## config.mk

```make
export PLATFORM = ihp-sg13g2
export DESIGN_NAME = exception_sequencer
export DESIGN_NICKNAME = d
export VERILOG_FILES = /design/src/rtl/exception_sequencer.sv
export SDC_FILE = /design/constraint.sdc
export NUM_CORES = 1
export LEC_CHECK = 0
export ABC_CLOCK_PERIOD_IN_PS = 1300
export BUFFER_PORTS_ARGS = -buffer_cell sg13g2_buf_2
export CORE_UTILIZATION = 45
export CTS_CLUSTER_SIZE = 8
export DETAILED_ROUTE_END_ITERATION = 10
export PLACE_DENSITY = 0.77
export SLEW_MARGIN = 20
export SYNTH_ARGS = -nofsm -noshare
export SYNTH_HDL_FRONTEND = slang
export SYNTH_SLANG_ARGS = --single-unit
```

## constraint.sdc

```tcl
create_clock -name clk -period 1.3 [get_ports clk]
set_input_delay 0.325 -clock clk [delete_from_list [all_inputs] [get_ports clk]]
set_output_delay 0.325 -clock clk [all_outputs]
set_load 0.1 [all_outputs]
```

## src/rtl/exception_sequencer.sv

```systemverilog
// -----------------------------------------------------------------------------
// exception_sequencer
//
// Purpose:
//   Multi-cycle controller driven by the memory-stage exception decode. For a
//   regular exception it flushes and stalls the pipeline, then writes EPC,
//   Cause and Status (EXL set) to CP0 through its dedicated write port, and
//   finally redirects fetch to EXC_VECTOR. For ERET it flushes, writes Status
//   with EXL cleared and redirects fetch to the current EPC. This block is the
//   only agent that performs exception-driven CP0 writes.
//
// Parameters:
//   DATA_WIDTH    width of PC, CP0 data and vector (default 32)
//   EXC_VECTOR    handler entry for every non-ERET exception
//   FLUSH_CYCLES  cycles flush is held before the first CP0 write (1..15)
//
// Ports:
//   clk                in   clock
//   rst_n              in   synchronous, active-low reset
//   exc_valid          in   exception present (sampled only while idle)
//   exc_code           in   MIPS ExcCode, ignored when exc_eret=1
//   exc_eret           in   ERET request, qualified by exc_valid
//   exc_pc             in   PC of the faulting instruction
//   exc_in_delay_slot  in   faulting instruction sits in a branch delay slot
//                           (present only when EXC_SEQ_BD_EN is defined)
//   cp0_status         in   current CP0 Status
//   cp0_epc            in   current CP0 EPC
//   busy               out  sequencer not idle
//   flush              out  kill all in-flight instructions
//   stall              out  freeze PC and IF/ID
//   cp0_we             out  CP0 write strobe, one cycle per write state
//   cp0_waddr          out  CP0 register: 12 Status, 13 Cause, 14 EPC
//   cp0_wdata          out  CP0 write data
//   redirect_valid     out  one-cycle PC load
//   redirect_pc        out  new PC
//
// Build option:
//   EXC_SEQ_BD_EN  when defined, adds exc_in_delay_slot. A latched 1 makes the
//                  EPC write exc_pc-4 and sets Cause.BD (bit 31).
//
// Timing:
//   All outputs are registers loaded from the next state, so they line up
//   exactly with the state they describe. Consequently cp0_status (for the
//   Status write) and cp0_epc (for the ERET redirect) are captured on the edge
//   that enters W_STATUS / REDIRECT respectively.
// -----------------------------------------------------------------------------
module exception_sequencer #(
   parameter int                    DATA_WIDTH   = 32,
   parameter logic [DATA_WIDTH-1:0] EXC_VECTOR   = 32'h0000_0180,
   parameter int                    FLUSH_CYCLES = 2
) (
   input  logic                  clk,
   input  logic                  rst_n,
   input  logic                  exc_valid,
   input  logic [4:0]            exc_code,
   input  logic                  exc_eret,
   input  logic [DATA_WIDTH-1:0] exc_pc,
`ifdef EXC_SEQ_BD_EN
   input  logic                  exc_in_delay_slot,
`endif
   input  logic [DATA_WIDTH-1:0] cp0_status,
   input  logic [DATA_WIDTH-1:0] cp0_epc,
   output logic                  busy,
   output logic                  flush,
   output logic                  stall,
   output logic                  cp0_we,
   output logic [4:0]            cp0_waddr,
   output logic [DATA_WIDTH-1:0] cp0_wdata,
   output logic                  redirect_valid,
   output logic [DATA_WIDTH-1:0] redirect_pc
);

   localparam logic [4:0] ADDR_STATUS = 5'd12;
   localparam logic [4:0] ADDR_CAUSE  = 5'd13;
   localparam logic [4:0] ADDR_EPC    = 5'd14;
   localparam logic [3:0] FLUSH_LOAD  = 4'(FLUSH_CYCLES - 1);

   typedef enum logic [2:0] {
      S_IDLE     = 3'd0,
      S_FLUSH    = 3'd1,
      S_W_EPC    = 3'd2,
      S_W_CAUSE  = 3'd3,
      S_W_STATUS = 3'd4,
      S_REDIRECT = 3'd5
   } state_t;

   state_t state_reg, state_next;
   logic [3:0] cnt_reg, cnt_next;

   // Exception context captured when a sequence starts.
   logic                  take_exc;
   logic [4:0]            code_reg;
   logic                  eret_reg;
   logic [DATA_WIDTH-1:0] pc_reg;
   logic                  bd_reg;

   // Registered outputs and their next values.
   logic                  busy_reg, busy_next;
   logic                  flush_reg, flush_next;
   logic                  stall_reg, stall_next;
   logic                  we_reg, we_next;
   logic [4:0]            waddr_reg, waddr_next;
   logic [DATA_WIDTH-1:0] wdata_reg, wdata_next;
   logic                  rv_reg, rv_next;
   logic [DATA_WIDTH-1:0] rpc_reg, rpc_next;

   // Values written to CP0, derived from the latched context.
   logic [DATA_WIDTH-1:0] epc_value;
   logic [DATA_WIDTH-1:0] cause_value;
   logic [DATA_WIDTH-1:0] status_value;

   assign take_exc = (state_reg == S_IDLE) && exc_valid;

`ifndef EXC_SEQ_BD_EN
   assign bd_reg = 1'b0;
`endif

   // A delay-slot fault must resume at the branch, one word earlier.
   assign epc_value = bd_reg ? (pc_reg - DATA_WIDTH'(4)) : pc_reg;

   always_comb begin
      cause_value      = '0;
      cause_value[6:2] = code_reg;
      cause_value[31]  = bd_reg;
   end

   // EXL (bit 1) is set on entry to the handler and cleared on ERET. A set
   // EXL on a new exception is not treated specially.
   always_comb begin
      status_value = cp0_status;
      status_value[1] = ~eret_reg;
   end

   // ---------------------------------------------------------------------
   // State register, context latches and output registers
   // ---------------------------------------------------------------------
   always_ff @(posedge clk) begin
      if (!rst_n) begin
         state_reg <= S_IDLE;
         cnt_reg   <= '0;
         code_reg  <= '0;
         eret_reg  <= 1'b0;
         pc_reg    <= '0;
`ifdef EXC_SEQ_BD_EN
         bd_reg    <= 1'b0;
`endif
         busy_reg  <= 1'b0;
         flush_reg <= 1'b0;
         stall_reg <= 1'b0;
         we_reg    <= 1'b0;
         waddr_reg <= '0;
         wdata_reg <= '0;
         rv_reg    <= 1'b0;
         rpc_reg   <= '0;
      end else begin
         state_reg <= state_next;
         cnt_reg   <= cnt_next;
         if (take_exc) begin
            // ERET wins over any code presented alongside it.
            code_reg <= exc_eret ? 5'd0 : exc_code;
            eret_reg <= exc_eret;
            pc_reg   <= exc_pc;
`ifdef EXC_SEQ_BD_EN
            bd_reg   <= exc_in_delay_slot & ~exc_eret;
`endif
         end
         busy_reg  <= busy_next;
         flush_reg <= flush_next;
         stall_reg <= stall_next;
         we_reg    <= we_next;
         waddr_reg <= waddr_next;
         wdata_reg <= wdata_next;
         rv_reg    <= rv_next;
         rpc_reg   <= rpc_next;
      end
   end

   // ---------------------------------------------------------------------
   // Next-state logic
   // ---------------------------------------------------------------------
   always_comb begin
      state_next = state_reg;
      cnt_next   = cnt_reg;
      case (state_reg)
         S_IDLE: begin
            // exc_valid is only looked at here; requests arriving while a
            // sequence runs belong to instructions that are being flushed.
            if (exc_valid) begin
               state_next = S_FLUSH;
               cnt_next   = FLUSH_LOAD;
            end
         end
         S_FLUSH: begin
            if (cnt_reg == 4'd0) begin
               state_next = eret_reg ? S_W_STATUS : S_W_EPC;
            end else begin
               cnt_next = cnt_reg - 4'd1;
            end
         end
         S_W_EPC:    state_next = S_W_CAUSE;
         S_W_CAUSE:  state_next = S_W_STATUS;
         S_W_STATUS: state_next = S_REDIRECT;
         S_REDIRECT: state_next = S_IDLE;
         default:    state_next = S_IDLE;
      endcase
   end

   // ---------------------------------------------------------------------
   // Output logic: computed from the next state so the registered outputs
   // are valid in the same cycle as the state they belong to.
   // ---------------------------------------------------------------------
   always_comb begin
      busy_next  = (state_next != S_IDLE);
      flush_next = (state_next != S_IDLE);
      stall_next = (state_next != S_IDLE);
      we_next    = 1'b0;
      waddr_next = '0;
      wdata_next = '0;
      rv_next    = 1'b0;
      rpc_next   = '0;
      case (state_next)
         S_W_EPC: begin
            we_next    = 1'b1;
            waddr_next = ADDR_EPC;
            wdata_next = epc_value;
         end
         S_W_CAUSE: begin
            we_next    = 1'b1;
            waddr_next = ADDR_CAUSE;
            wdata_next = cause_value;
         end
         S_W_STATUS: begin
            we_next    = 1'b1;
            waddr_next = ADDR_STATUS;
            wdata_next = status_value;
         end
         S_REDIRECT: begin
            rv_next  = 1'b1;
            rpc_next = eret_reg ? cp0_epc : EXC_VECTOR;
         end
         default: begin
         end
      endcase
   end

   assign busy           = busy_reg;
   assign flush          = flush_reg;
   assign stall          = stall_reg;
   assign cp0_we         = we_reg;
   assign cp0_waddr      = waddr_reg;
   assign cp0_wdata      = wdata_reg;
   assign redirect_valid = rv_reg;
   assign redirect_pc    = rpc_reg;

endmodule
```

### Word level (Yosys, flattened, before mapping)

Cells that the tools add are included.

* bits in registers: 117
* bits in latches: 0
* bits in writable memories: 0
* bits in read-only memories: 0
* input port bits: 105
* logic and storage cells: 46
* memories kept: 0

* $add $sub $neg: 1
* $mul: 0
* div/mod/pow operators: 0
* $lt $le $gt $ge: 0
* eq/ne operators: 10
* shifts and indexed selects: 0
* multiplexer cells: 13
* bitwise operators: 1
* reductions and logical operators: 9

Operators by type and width (count)
* one-hot mux 32 bit (3 select lines): 1
* one-hot mux 3 bit (5 select lines): 1
* == test 3 x 2 -> 1 bit (second input constant): 4
* one-hot mux 4 bit (3 select lines): 1
* == test 3 bit (second input constant): 3
* two-way mux 3 bit: 3
* two-way mux 9 bit: 1
* two-way mux 4 bit: 2
* one-hot mux 4 bit (2 select lines): 1
* AND reduction 3 bit: 2
* two-way mux 5 bit: 1
* logical NOT 4 bit: 1
* != test 2 bit (second input constant): 2
* subtractor 4 x 1 -> 4 bit (second input constant): 1
* == test 3 x 1 -> 1 bit (second input constant): 1
* logical NOT 3 bit: 1
* nonzero test 3 bit: 1
* OR reduction 3 bit: 1
* two-way mux 1 bit: 2
* AND reduction 2 bit: 1
* nonzero test 2 bit: 1
* logical AND 1 bit: 1
* inverter 1 bit: 1

### Depth between registers and ports, before layout

Gate-level depths: netlist (run 1).

* depth after elaboration: 6
* gate-level depth with buffers: 7
* depth with buffers taken out: 5

### Least setup slack after synthesis (run 1)

No wires, ideal clock.

* kind: register to output
* from: reg stall (netlist name)
* to: out flush
* arrival time: 868 ps
* required time: 975 ps
* slack: 107 ps
* stages on the path, launching flop included: 2
* cell sequence: dfrbpq_1 > buf_1

RTL lines
* end: declaration: line 64 `output logic flush,`

### Final worst setup path (run 1)

* from: reg cnt_reg[2]
* to: reg wdata_reg[3] (netlist: cp0_wdata[3])

* longest elaborated chain between the ends: 5
* elaborated cells between the ends (all ways): 7

Ends and longest elaborated chain
* start: declaration: line 88 `logic [3:0] cnt_reg, cnt_next;`
* start signal: assignment: line 157 `cnt_reg <= cnt_next;`
* logical NOT 4 bit (*): line 194 `if (cnt_reg == 4'd0) begin`
* two-way mux 3 bit (*): line 194
* one-hot mux 3 bit (5 select lines) (*): line 184 `case (state_reg)`
* == test 3 bit or == test 3 x 2 -> 1 bit (tied branches): line 221 `case (state_next)`
* one-hot mux 32 bit (3 select lines) (*): line 221
* end signal: assignment: line 172 `wdata_reg <= wdata_next;`
* end: declaration: line 103 `logic [DATA_WIDTH-1:0] wdata_reg, wdata_next;`

Every way passes the cells marked *; elsewhere a longest branch is shown, timed or not.
A chain may end at the register's enable or synchronous reset.

==> impl_metrics.py, run 1 <==
metrics = {
    "outcome": {
        "status": "finished with violations",
        "violations": "fanout limit",
    },
    "global_routing": {
        "gr-total-overflow": 0,
        "grt_pass1_vias": 3926,
        "grt_max_degree": 17,
        "antenna_found_initial": 0,
        "track_usage_pct": 8.72,
        "grt_pass1_wl_mm": 28.1,
    },
    "synthesis": {
        "syn_area_um2": 8300,
        "yosys.area.top_type": "dfrbpq_1",
        "yosysTopAreaCellShare_pct": 67.9,
        "synthCells": 420,
        "netlist_top_cells_area": "dfrbpq_1 (68%), nand2_1 (6.8%), a21oi_1 (5.5%)",
        "yosys_register_bits": 115,
        "synth.distinct_cells": 27,
        "synth_seq_area_share_pct": 67.9,
        "yosysWarnings": 1,
        "syn_area_per_cell_um2": 19.8,
    },
    "sta": {
        "period_needed_ns": 1.25,
        "drv_fanout": 1,
        "tightest_slew_ns": 0.231,
        "fmax_ghz": 0.797,
        "final_hold_viol_count": 0,
        "fin_skew_ns": 0.0140,
        "finalSetupViolCount": 0,
        "fin_crit_sh_pct": 96.5,
        "finalSetupTns_ns": 0,
        "slew_headroom_pct": 90.8,
        "slew_violations": 0,
        "timing.hold.ws_ns": 0.0488,
        "rsz0062_at_grt": "true",
        "finalWorstSetupSlack_ns": 0.0458,
    },
    "min_path": {
        "hold_end": "redirect_pc[15]",
        "worstHoldStart": "cp0_epc[15]",
        "hold_depth": 2,
        "hold_path.class": "input port to flip-flop",
    },
    "route": {
        "num_vias": 3917,
        "vias_per_cell": 4.91,
        "post-route-drc-count": 0,
        "wl_per_cell_um": 24.0,
        "drt_first_pass_iters": 4,
        "detail_route.iter0.violations": 236,
        "ant_nets": 0,
        "finalWirelength_mm": 19.2,
    },
    "power_and_ir_drop": {
        "power.total_mw": 9.15,
        "p_per_area_nw_per_um2": 764,
        "leakagePower_nw": 451,
        "ir_drop_v": 0.0246,
    },
    "final_layout": {
        "regArea_um2": 5640,
        "design_area_um2": 12000,
        "utilization_pct": 66.8,
        "area_growth_pct": 44.2,
        "final_nets": 891,
        "drive_gt1_share_pct": 32.4,
        "nFillCells": 857,
        "num_antenna_cells": 0,
        "stdcell_count": 797,
        "multi_input_area_um2": 2330,
    },
    "setup_path": {
        "r2r-start": "cnt_reg[2]",
        "worstSetupPathType": "flip-flop to flip-flop",
        "crit_slowest_cell": "or4_1",
        "timing.rr.end": "cp0_wdata[3]",
        "worstPathArrival_ns": 1.54,
        "r2r_cells": 6,
        "max_stage_delay_ns": 0.25,
        "regToRegSetupSlack_ns": 0.05,
        "cp.required_ns": 1.59,
        "crit_path_end_kind": "flip-flop",
        "worst_setup_path_start_kind": "flip-flop",
        "crit_chain": "or4_1, nor4_2, buf_8, buf_2, a22oi_1, a21oi_1",
        "critPathBufInv": 2,
        "timing.critical_path.fanout_max": 6,
        "critPathTopFamily": "simple AND/OR/NAND/NOR gates",
    },
    "placement": {
        "place_area_um2": 10900,
        "gp_congestion": 0.528,
        "pre_cts_ws_ns": 0.0257,
        "dp_hpwl_mm": 14.7,
        "portBuffers": 176,
        "placed_cells": 729,
    },
    "floorplan": {
        "io_pins": 179,
        "rows": 35,
        "die_width_um": 171,
        "taps": 0,
        "die_h_um": 171,
        "start_util_pct": 46.4,
        "design.die.area_um2": 29200,
        "core_um2": 17900,
    },
    "clock_tree": {
        "cts.path.max_buffers": 3,
        "cts_root_buf": "buf_4",
        "clk_latency_ns": 0.42,
        "cts_tree": "done",
        "cts.htree.levels": 5,
        "clk_pin_slew_ns": 0.04,
        "clock_sinks": 115,
        "cts_buffers": 49,
    },
    "run": {
        "cap_viol_max_count": 0,
    },
}
[metal layers]
layer | global-route usage (%) | vias up | wire length (um)
Metal1 | - | 2116 | -
Metal2 | 24.3 | 1730 | 11500
Metal3 | 12.0 | 69 | 7340
Metal4 | 0 | 2 | 341
Metal5 | 0 | - | 5
[cell usage after synthesis, drive strengths merged]
master / number
tiehi: 1
a22oi: 32
dfrbpq: 115
nand2b: 1
nor2: 29
or3: 1
a21oi: 52
inv: 8
tielo: 1
o21ai: 6
nand3b: 7
or4: 1
buf: 34
nor3: 5
nand3: 2
nand2: 78
and2: 34
or2: 1
and3: 2
nor2b: 6
a21o: 1
nor4: 3
[worst max path at each step]
stage                    start             to  slack (ns)  depth (start not counted)
floorplan                stall          flush        0.11                          1
global placement    cnt_reg[0]  cp0_wdata[19]        0.07                          6
detailed placement  cnt_reg[0]   cp0_wdata[7]        0.03                          6
CTS                 cnt_reg[3]   cp0_wdata[7]        0.01                          6
global route        cnt_reg[2]  cp0_wdata[29]       -0.02                          6
finish              cnt_reg[2]   cp0_wdata[3]        0.05                          6
[layout make-up]
type | instances | area share, %
Tie cell | 116 | 7.03
Clock inverter | 13 | 0.591
Inverter | 8 | 0.364
Timing Repair Buffer | 235 | 18.3
Sequential cell | 115 | 47.1
Multi-Input combinational cell | 261 | 19.5
Clock buffer | 49 | 7.15
[cells by family after synthesis]
group,synth area share [%]
and+or+nand+nor,17.0
buffers and inverters,4.15
AOI/OAI and AO/OA,10.8
DFF,67.9
other,0.175
[power breakdown]
part	total (mW)	internal [mW]	switching (mW)
registers	5.10	5.03	0.0729
clock network	2.97	1.85	1.12
logic	1.07	0.381	0.686
total	9.15	7.26	1.88
[layout by cell type (no fill, tap or decap), types with 21 or more instances in the layout]
master | netlist | final
a21oi_1 | 50 | 50
inv_1 | 8 | 21
buf_2 | 3 | 187
tiehi | 1 | 115
nand2_1 | 78 | 78
a22oi_1 | 32 | 32
and2_1 | 34 | 33
buf_1 | 28 | 36
buf_4 | 0 | 38
nor2_1 | 29 | 28
buf_8 | 3 | 22
dfrbpq_1 | 115 | 112
[timing repair]
item | 4_1_cts | 5_1_grt
resized for setup | 0 | 14
hold buffers | 0 | 1
endpoints found under the hold margin | 0 | 1
setup buffers | 0 | 5
setup endpoints to repair | 0 | 63
[worst register-to-register path, stage delays in order, from the launching register on]
cell      delay, ns
dfrbpq_2       0.20
or4_1          0.25
nor4_2         0.24
buf_8          0.15
buf_2          0.09
a22oi_1        0.09
a21oi_1        0.10
Note: power is estimated with default switching activity, not from simulation.
==> inputs of run 2 (changes only) <==
--- a/config.mk
+++ b/config.mk
@@ -7,10 +7,12 @@
 export LEC_CHECK = 0
 export ABC_CLOCK_PERIOD_IN_PS = 1300
 export BUFFER_PORTS_ARGS = -buffer_cell sg13g2_buf_2
-export CORE_UTILIZATION = 45
+export CELL_PAD_IN_SITES_DETAIL_PLACEMENT = 0
+export CELL_PAD_IN_SITES_GLOBAL_PLACEMENT = 1
+export CORE_UTILIZATION = 36
 export CTS_CLUSTER_SIZE = 8
 export DETAILED_ROUTE_END_ITERATION = 10
-export PLACE_DENSITY = 0.77
+export PLACE_DENSITY_LB_ADDON = 0.1
 export SLEW_MARGIN = 20
 export SYNTH_ARGS = -nofsm -noshare
 export SYNTH_HDL_FRONTEND = slang
==> run 2 against run 1 <==
  * The run still ends with fanout limit unresolved
  * Via count fell by 4.0%
  * Non-clock buffer count fell by 3
  * Setup slack improved by 0.032 ns
  * Critical path depth rose by 1
  * Sequential power barely moved
  * Global-route usage fell by 1.3 points
  * Clock-buffer cell count did not move
  * Clock skew fell by 0.0095 ns
  * Combinational power barely moved
  * Wire length fell by 1.5%
  * Clock power rose by 71%
  * Largest cell class unchanged
  * Highest routed layer unchanged
==> impl_metrics.py, run 2 (synthesis results as in run 1) <==
metrics = {
    "setup_path": {
        "critPathTopFamily": "buffers and inverters",
        "worstSetupPathType": "flip-flop to flip-flop",
        "critPathBufInv": 3,
        "crit_path_end_kind": "flip-flop",
        "r2r_cells": 7,
        "crit_slowest_cell": "or4_1",
        "cp.depth": 7,
        "worstPathArrival_ns": 1.46,
        "cp.required_ns": 1.54,
        "timing.critical_path.fanout_max": 8,
        "crit_chain": "or4_1, buf_1, o21ai_1, buf_8, buf_4, a22oi_1, nor2_1",
        "max_stage_delay_ns": 0.26,
        "worst_setup_path_start_kind": "flip-flop",
    },
    "placement": {
        "placed_cells": 722,
        "dp_hpwl_mm": 14.8,
        "portBuffers": 176,
        "gp_congestion": 0.525,
    },
    "min_path": {
        "hold_depth": 2,
        "hold_path.class": "input port to flip-flop",
    },
    "sta": {
        "finalSetupTns_ns": 0,
        "fmax_ghz": 0.818,
        "fin_crit_sh_pct": 94.0,
        "final_hold_viol_count": 0,
        "finalSetupViolCount": 0,
        "drv_fanout": 1,
        "fin_skew_ns": 0.00450,
        "slew_headroom_pct": 90.8,
        "tightest_slew_ns": 0.231,
        "slew_violations": 0,
        "period_needed_ns": 1.22,
    },
    "final_layout": {
        "drive_gt1_share_pct": 32.1,
        "area_growth_pct": 52.0,
        "utilization_pct": 56.6,
        "final_nets": 888,
        "mostFrequentLayoutCell": "buf_2",
        "nFillCells": 1218,
        "num_antenna_cells": 0,
        "final_cell_mix": "buf_2 (182), tiehi (115), dfrbpq_1 (113), nand2_1 (78), a21oi_1 (50)",
        "stdcell_count": 794,
    },
    "floorplan": {
        "design.die.area_um2": 34900,
        "die_width_um": 187,
        "die_h_um": 187,
        "taps": 0,
        "start_util_pct": 37.2,
        "core_um2": 22300,
        "rows": 39,
        "io_pins": 179,
    },
    "route": {
        "vias_per_cell": 4.74,
        "post-route-drc-count": 0,
        "num_vias": 3762,
        "drt_first_pass_iters": 4,
        "ant_nets": 0,
        "dr_wl_metal4_um": 95,
        "wl_per_cell_um": 23.8,
        "wl_metal2_mm": 10.7,
        "detail_route.iter0.violations": 143,
        "route.metal3.wl_mm": 8.10,
        "finalWirelength_mm": 18.9,
    },
    "clock_tree": {
        "clock_sinks": 115,
        "cts.htree.levels": 5,
        "clk_latency_ns": 0.36,
        "clk_pin_slew_ns": 0.02,
        "cts.path.max_buffers": 3,
        "cts_buffers": 49,
        "cts_tree": "done",
        "hold_buffers": 0,
        "cts_root_buf": "buf_8",
    },
    "power_and_ir_drop": {
        "p_per_area_nw_per_um2": 893,
        "leakagePower_nw": 691,
        "seq_power_share_pct": 45.4,
        "power.internal_mw": 9.11,
        "pwr-share-clk_pct": 45.1,
        "power_frac_comb_pct": 9.5,
        "ir_drop_v": 0.00841,
        "p_sw_share_pct": 19.2,
        "net-switching-power_mw": 2.16,
    },
    "outcome": {
        "status": "finished with violations",
        "violations": "fanout limit",
    },
    "global_routing": {
        "grt_pass1_wl_mm": 28.6,
        "antenna_found_initial": 0,
        "gr-total-overflow": 0,
        "grt_pass1_vias": 4134,
        "track_usage_pct": 7.40,
        "grt_max_degree": 17,
    },
    "run": {
        "cap_viol_max_count": 0,
    },
}
run 2: changes by cell type in the layout (fill, tap and decap cells not counted), moves of 3 or more:
cell | before | now
buf_1 | 36 | 33
buf_16 | 0 | 16
buf_2 | 187 | 182
buf_4 | 38 | 10
buf_8 | 22 | 40
run 2: area by class of cell:
| class | instances | area [um^2] | area share (%) |
|---|---|---|---|
| multi-input combinational | 261 | 2320 | 18.4 |
| tie | 116 | 842 | 6.67 |
| sequential | 115 | 5640 | 44.7 |
| timing repair buffer | 232 | 2200 | 17.4 |
| clock buffer | 49 | 1500 | 11.9 |
| clock inverter | 13 | 70.8 | 0.561 |
| inverter | 8 | 43.5 | 0.345 |
run 2: through the flow:
step                      worst slack, ns  power [mW]  hold WS (ns)  area, um^2
after floorplan                     0.107        5.81         0.274        9130
after global placement             0.0190        6.18         0.285       10900
after detailed placement         -0.00956        6.20         0.291       10900
after CTS                          0.0395        11.3        0.0832       12500
after global routing             -0.00889        11.7        0.0727       12600
final                              0.0775        11.3         0.108       12600
run 2: power groups by stage:
stage	sequential (mW)	combinational [mW]	clock, mW
final	5.12	1.07	5.08
after global routing	5.13	1.18	5.34
after CTS	5.12	1.05	5.15
after detailed placement	5.15	1.04	0
after global placement	5.15	1.03	0
after floorplan	5.27	0.536	0
run 2: repair_timing:
action	4_1_cts	5_1_grt
endpoints found under the hold margin	0	0
endpoints found under the setup margin	0	27
setup buffers	0	10
resized for setup	0	7
run 2: path summary, 6_finish.rpt:
path | start | slack, ns | end
max | cnt_reg[3] | 0.08 | cp0_wdata[25]
min reg2reg | code_reg[2] | 0.30 | code_reg[2]
max reg2reg | cnt_reg[3] | 0.08 | cp0_wdata[25]
min | cp0_epc[28] | 0.11 | redirect_pc[28]
run 2: per-layer routing:
metal | GRT usage (%) | part of all wire [%]
Metal2 | 19.1 | 57
Metal3 | 11.3 | 43
Metal4 | 0 | 0.50
Metal5 | 0 | 0.021
==> inputs of run 3 (changes only) <==
==> constraint.sdc (replaced) <==
create_clock -name clk -period 1.3 [get_ports clk]
set_input_delay 0.065 -clock clk [delete_from_list [all_inputs] [get_ports clk]]
set_output_delay 0.065 -clock clk [all_outputs]
set_load 0.1 [all_outputs]
==> run 3 against run 2 <==
  * The run still ends with fanout limit unresolved
  * Clock power barely moved
  * First-iteration DRC count increased by 22%
  * Fmax fell by 1.6%
  * Worst hold slack better by 0.12 ns
  * Largest cell class unchanged
  * Highest routed layer is now Metal4
  * Non-clock buffer count rose by 99
  * Critical path type unchanged
  * Critical path depth decreased by 1
==> impl_metrics.py, run 3 (synthesis results as in run 1) <==
metrics = {
    "outcome": {
        "status": "finished with violations",
        "violations": "fanout limit",
    },
    "route": {
        "ant_nets": 0,
        "dr_wl_metal4_um": 446,
        "wl_metal2_mm": 12.3,
        "wl_per_cell_um": 23.6,
        "finalWirelength_mm": 21.1,
        "post-route-drc-count": 0,
        "route.metal3.wl_mm": 8.37,
        "num_vias": 4176,
        "drt_first_pass_iters": 4,
        "detail_route.iter0.violations": 175,
        "vias_per_cell": 4.68,
    },
    "power_and_ir_drop": {
        "p_per_area_nw_per_um2": 804,
        "ir_drop_v": 0.0109,
        "power.total_mw": 11.4,
        "leakagePower_nw": 624,
    },
    "placement": {
        "portBuffers": 176,
        "gp_congestion": 0.526,
        "dp_hpwl_mm": 14.8,
    },
    "floorplan": {
        "start_util_pct": 37.2,
        "core_um2": 22300,
        "die_h_um": 187,
        "io_pins": 179,
        "rows": 39,
        "die_width_um": 187,
        "taps": 0,
        "design.die.area_um2": 34900,
    },
    "setup_path": {
        "crit_path_end_kind": "flip-flop",
        "cp.required_ns": 1.54,
        "crit_slowest_cell": "or4_1",
        "worst_setup_path_start_kind": "flip-flop",
        "critPathBufInv": 2,
        "cp_common_cell": "buf_2",
        "worstSetupPathType": "flip-flop to flip-flop",
        "crit_chain": "or4_1, nor4_2, buf_2, buf_2, a22oi_1, nor2_1",
        "max_stage_delay_ns": 0.26,
        "timing.critical_path.fanout_max": 8,
        "worstPathArrival_ns": 1.48,
        "critPathTopFamily": "simple AND/OR/NAND/NOR gates",
    },
    "global_routing": {
        "gr-total-overflow": 0,
        "grt_pass1_vias": 4504,
        "grt_max_degree": 17,
        "antenna_found_initial": 0,
        "track_usage_pct": 8.16,
        "grt_pass1_wl_mm": 31.5,
    },
    "clock_tree": {
        "cts_buffers": 49,
        "cts.path.max_buffers": 3,
        "cts_tree": "done",
        "clk_pin_slew_ns": 0.02,
        "cts_root_buf": "buf_8",
        "cts.htree.levels": 5,
        "clk_latency_ns": 0.37,
        "clock_sinks": 115,
    },
    "final_layout": {
        "drive_gt1_share_pct": 28.4,
        "num_antenna_cells": 0,
        "area_growth_pct": 71.3,
        "utilization_pct": 63.8,
        "nFillCells": 1126,
        "mostFrequentLayoutCell": "buf_2",
        "final_nets": 987,
        "final_cell_mix": "buf_2 (189), dfrbpq_1 (115), tiehi (115), dlygate4sd3_1 (105), nand2_1 (78)",
    },
    "sta": {
        "period_needed_ns": 1.24,
        "slew_violations": 0,
        "fin_crit_sh_pct": 95.6,
        "fin_skew_ns": 0.00555,
        "final_hold_viol_count": 0,
        "tightest_slew_ns": 0.240,
        "slew_headroom_pct": 90.4,
        "drv_fanout": 1,
        "fmax_ghz": 0.805,
        "finalSetupViolCount": 0,
    },
    "min_path": {
        "hold_path.class": "input port to flip-flop",
    },
    "run": {
        "cap_viol_max_count": 0,
    },
}
==> run 3: metrics by stage <==
step / cell area [um^2] / hold WS [ns] / setup WS (ns) / instances / TNS (ns)
finish: 14200 / 0.224 / 0.0572 / 893 / 0
global route: 14200 / 0.187 / -0.0386 / 893 / -0.119
CTS: 14200 / 0.191 / 0.000774 / 889 / 0
detailed placement: 10900 / 0.216 / 0.0107 / 722 / 0
global placement: 10900 / 0.216 / 0.0283 / 722 / 0
floorplan: 9130 / 0.150 / 0.114 / 534 / 0
==> run 3: area by class of cell <==
cell class                      instances  area (um^2)  share of cell area [%]
Clock inverter                         13         70.8                   0.498
Clock buffer                           49         1500                    10.6
Multi-Input combinational cell        261         2330                    16.4
Tie cell                              116          842                    5.92
Timing Repair Buffer                  331         3800                    26.7
Sequential cell                       115         5630                    39.6
Inverter                                8         43.5                   0.306
==> run 3: timing repair <==
action                                  CTS  global route
setup buffers                             0             4
hold buffers                            105             0
pin swaps                                 1             3
gates resized for setup                   0             7
endpoints found under the setup margin    1            48
endpoints found under the hold margin   108             0
gates cloned                              0             0
==> run 3: per-layer routing <==
| layer | GRT usage [%] | part of all wire, % | vias up |
|---|---|---|---|
| Metal2 | 21.8 | 58 | 1783 |
| Metal1 | - | - | 2313 |
| Metal4 | 0.0898 | 2.1 | 0 |
| Metal5 | 0 | 0 | - |
| Metal3 | 11.8 | 40 | 80 |
==> run 3: worst min-delay path, cell delays in order <==
cell           delay [ns]
dlygate4sd3_1        0.36
buf_2                0.07
and2_1               0.06
==> run 3: power by group <==
part | internal (mW) | switching (mW)
Clock | 3.67 | 1.41
Sequential | 5.04 | 0.0737
Combinational | 0.537 | 0.703
Total | 9.25 | 2.19
==> run 3: final timing paths <==
check / from / endpoint / slack (ns) / depth (start not counted)
hold / removal: cp0_epc[31] / redirect_pc[31] / 0.22 / 3
hold reg to reg: pc_reg[0] / pc_reg[0] / 0.29 / 2
setup / recovery: cnt_reg[3] / cp0_wdata[28] / 0.06 / 6
setup reg to reg: cnt_reg[3] / cp0_wdata[28] / 0.06 / 6
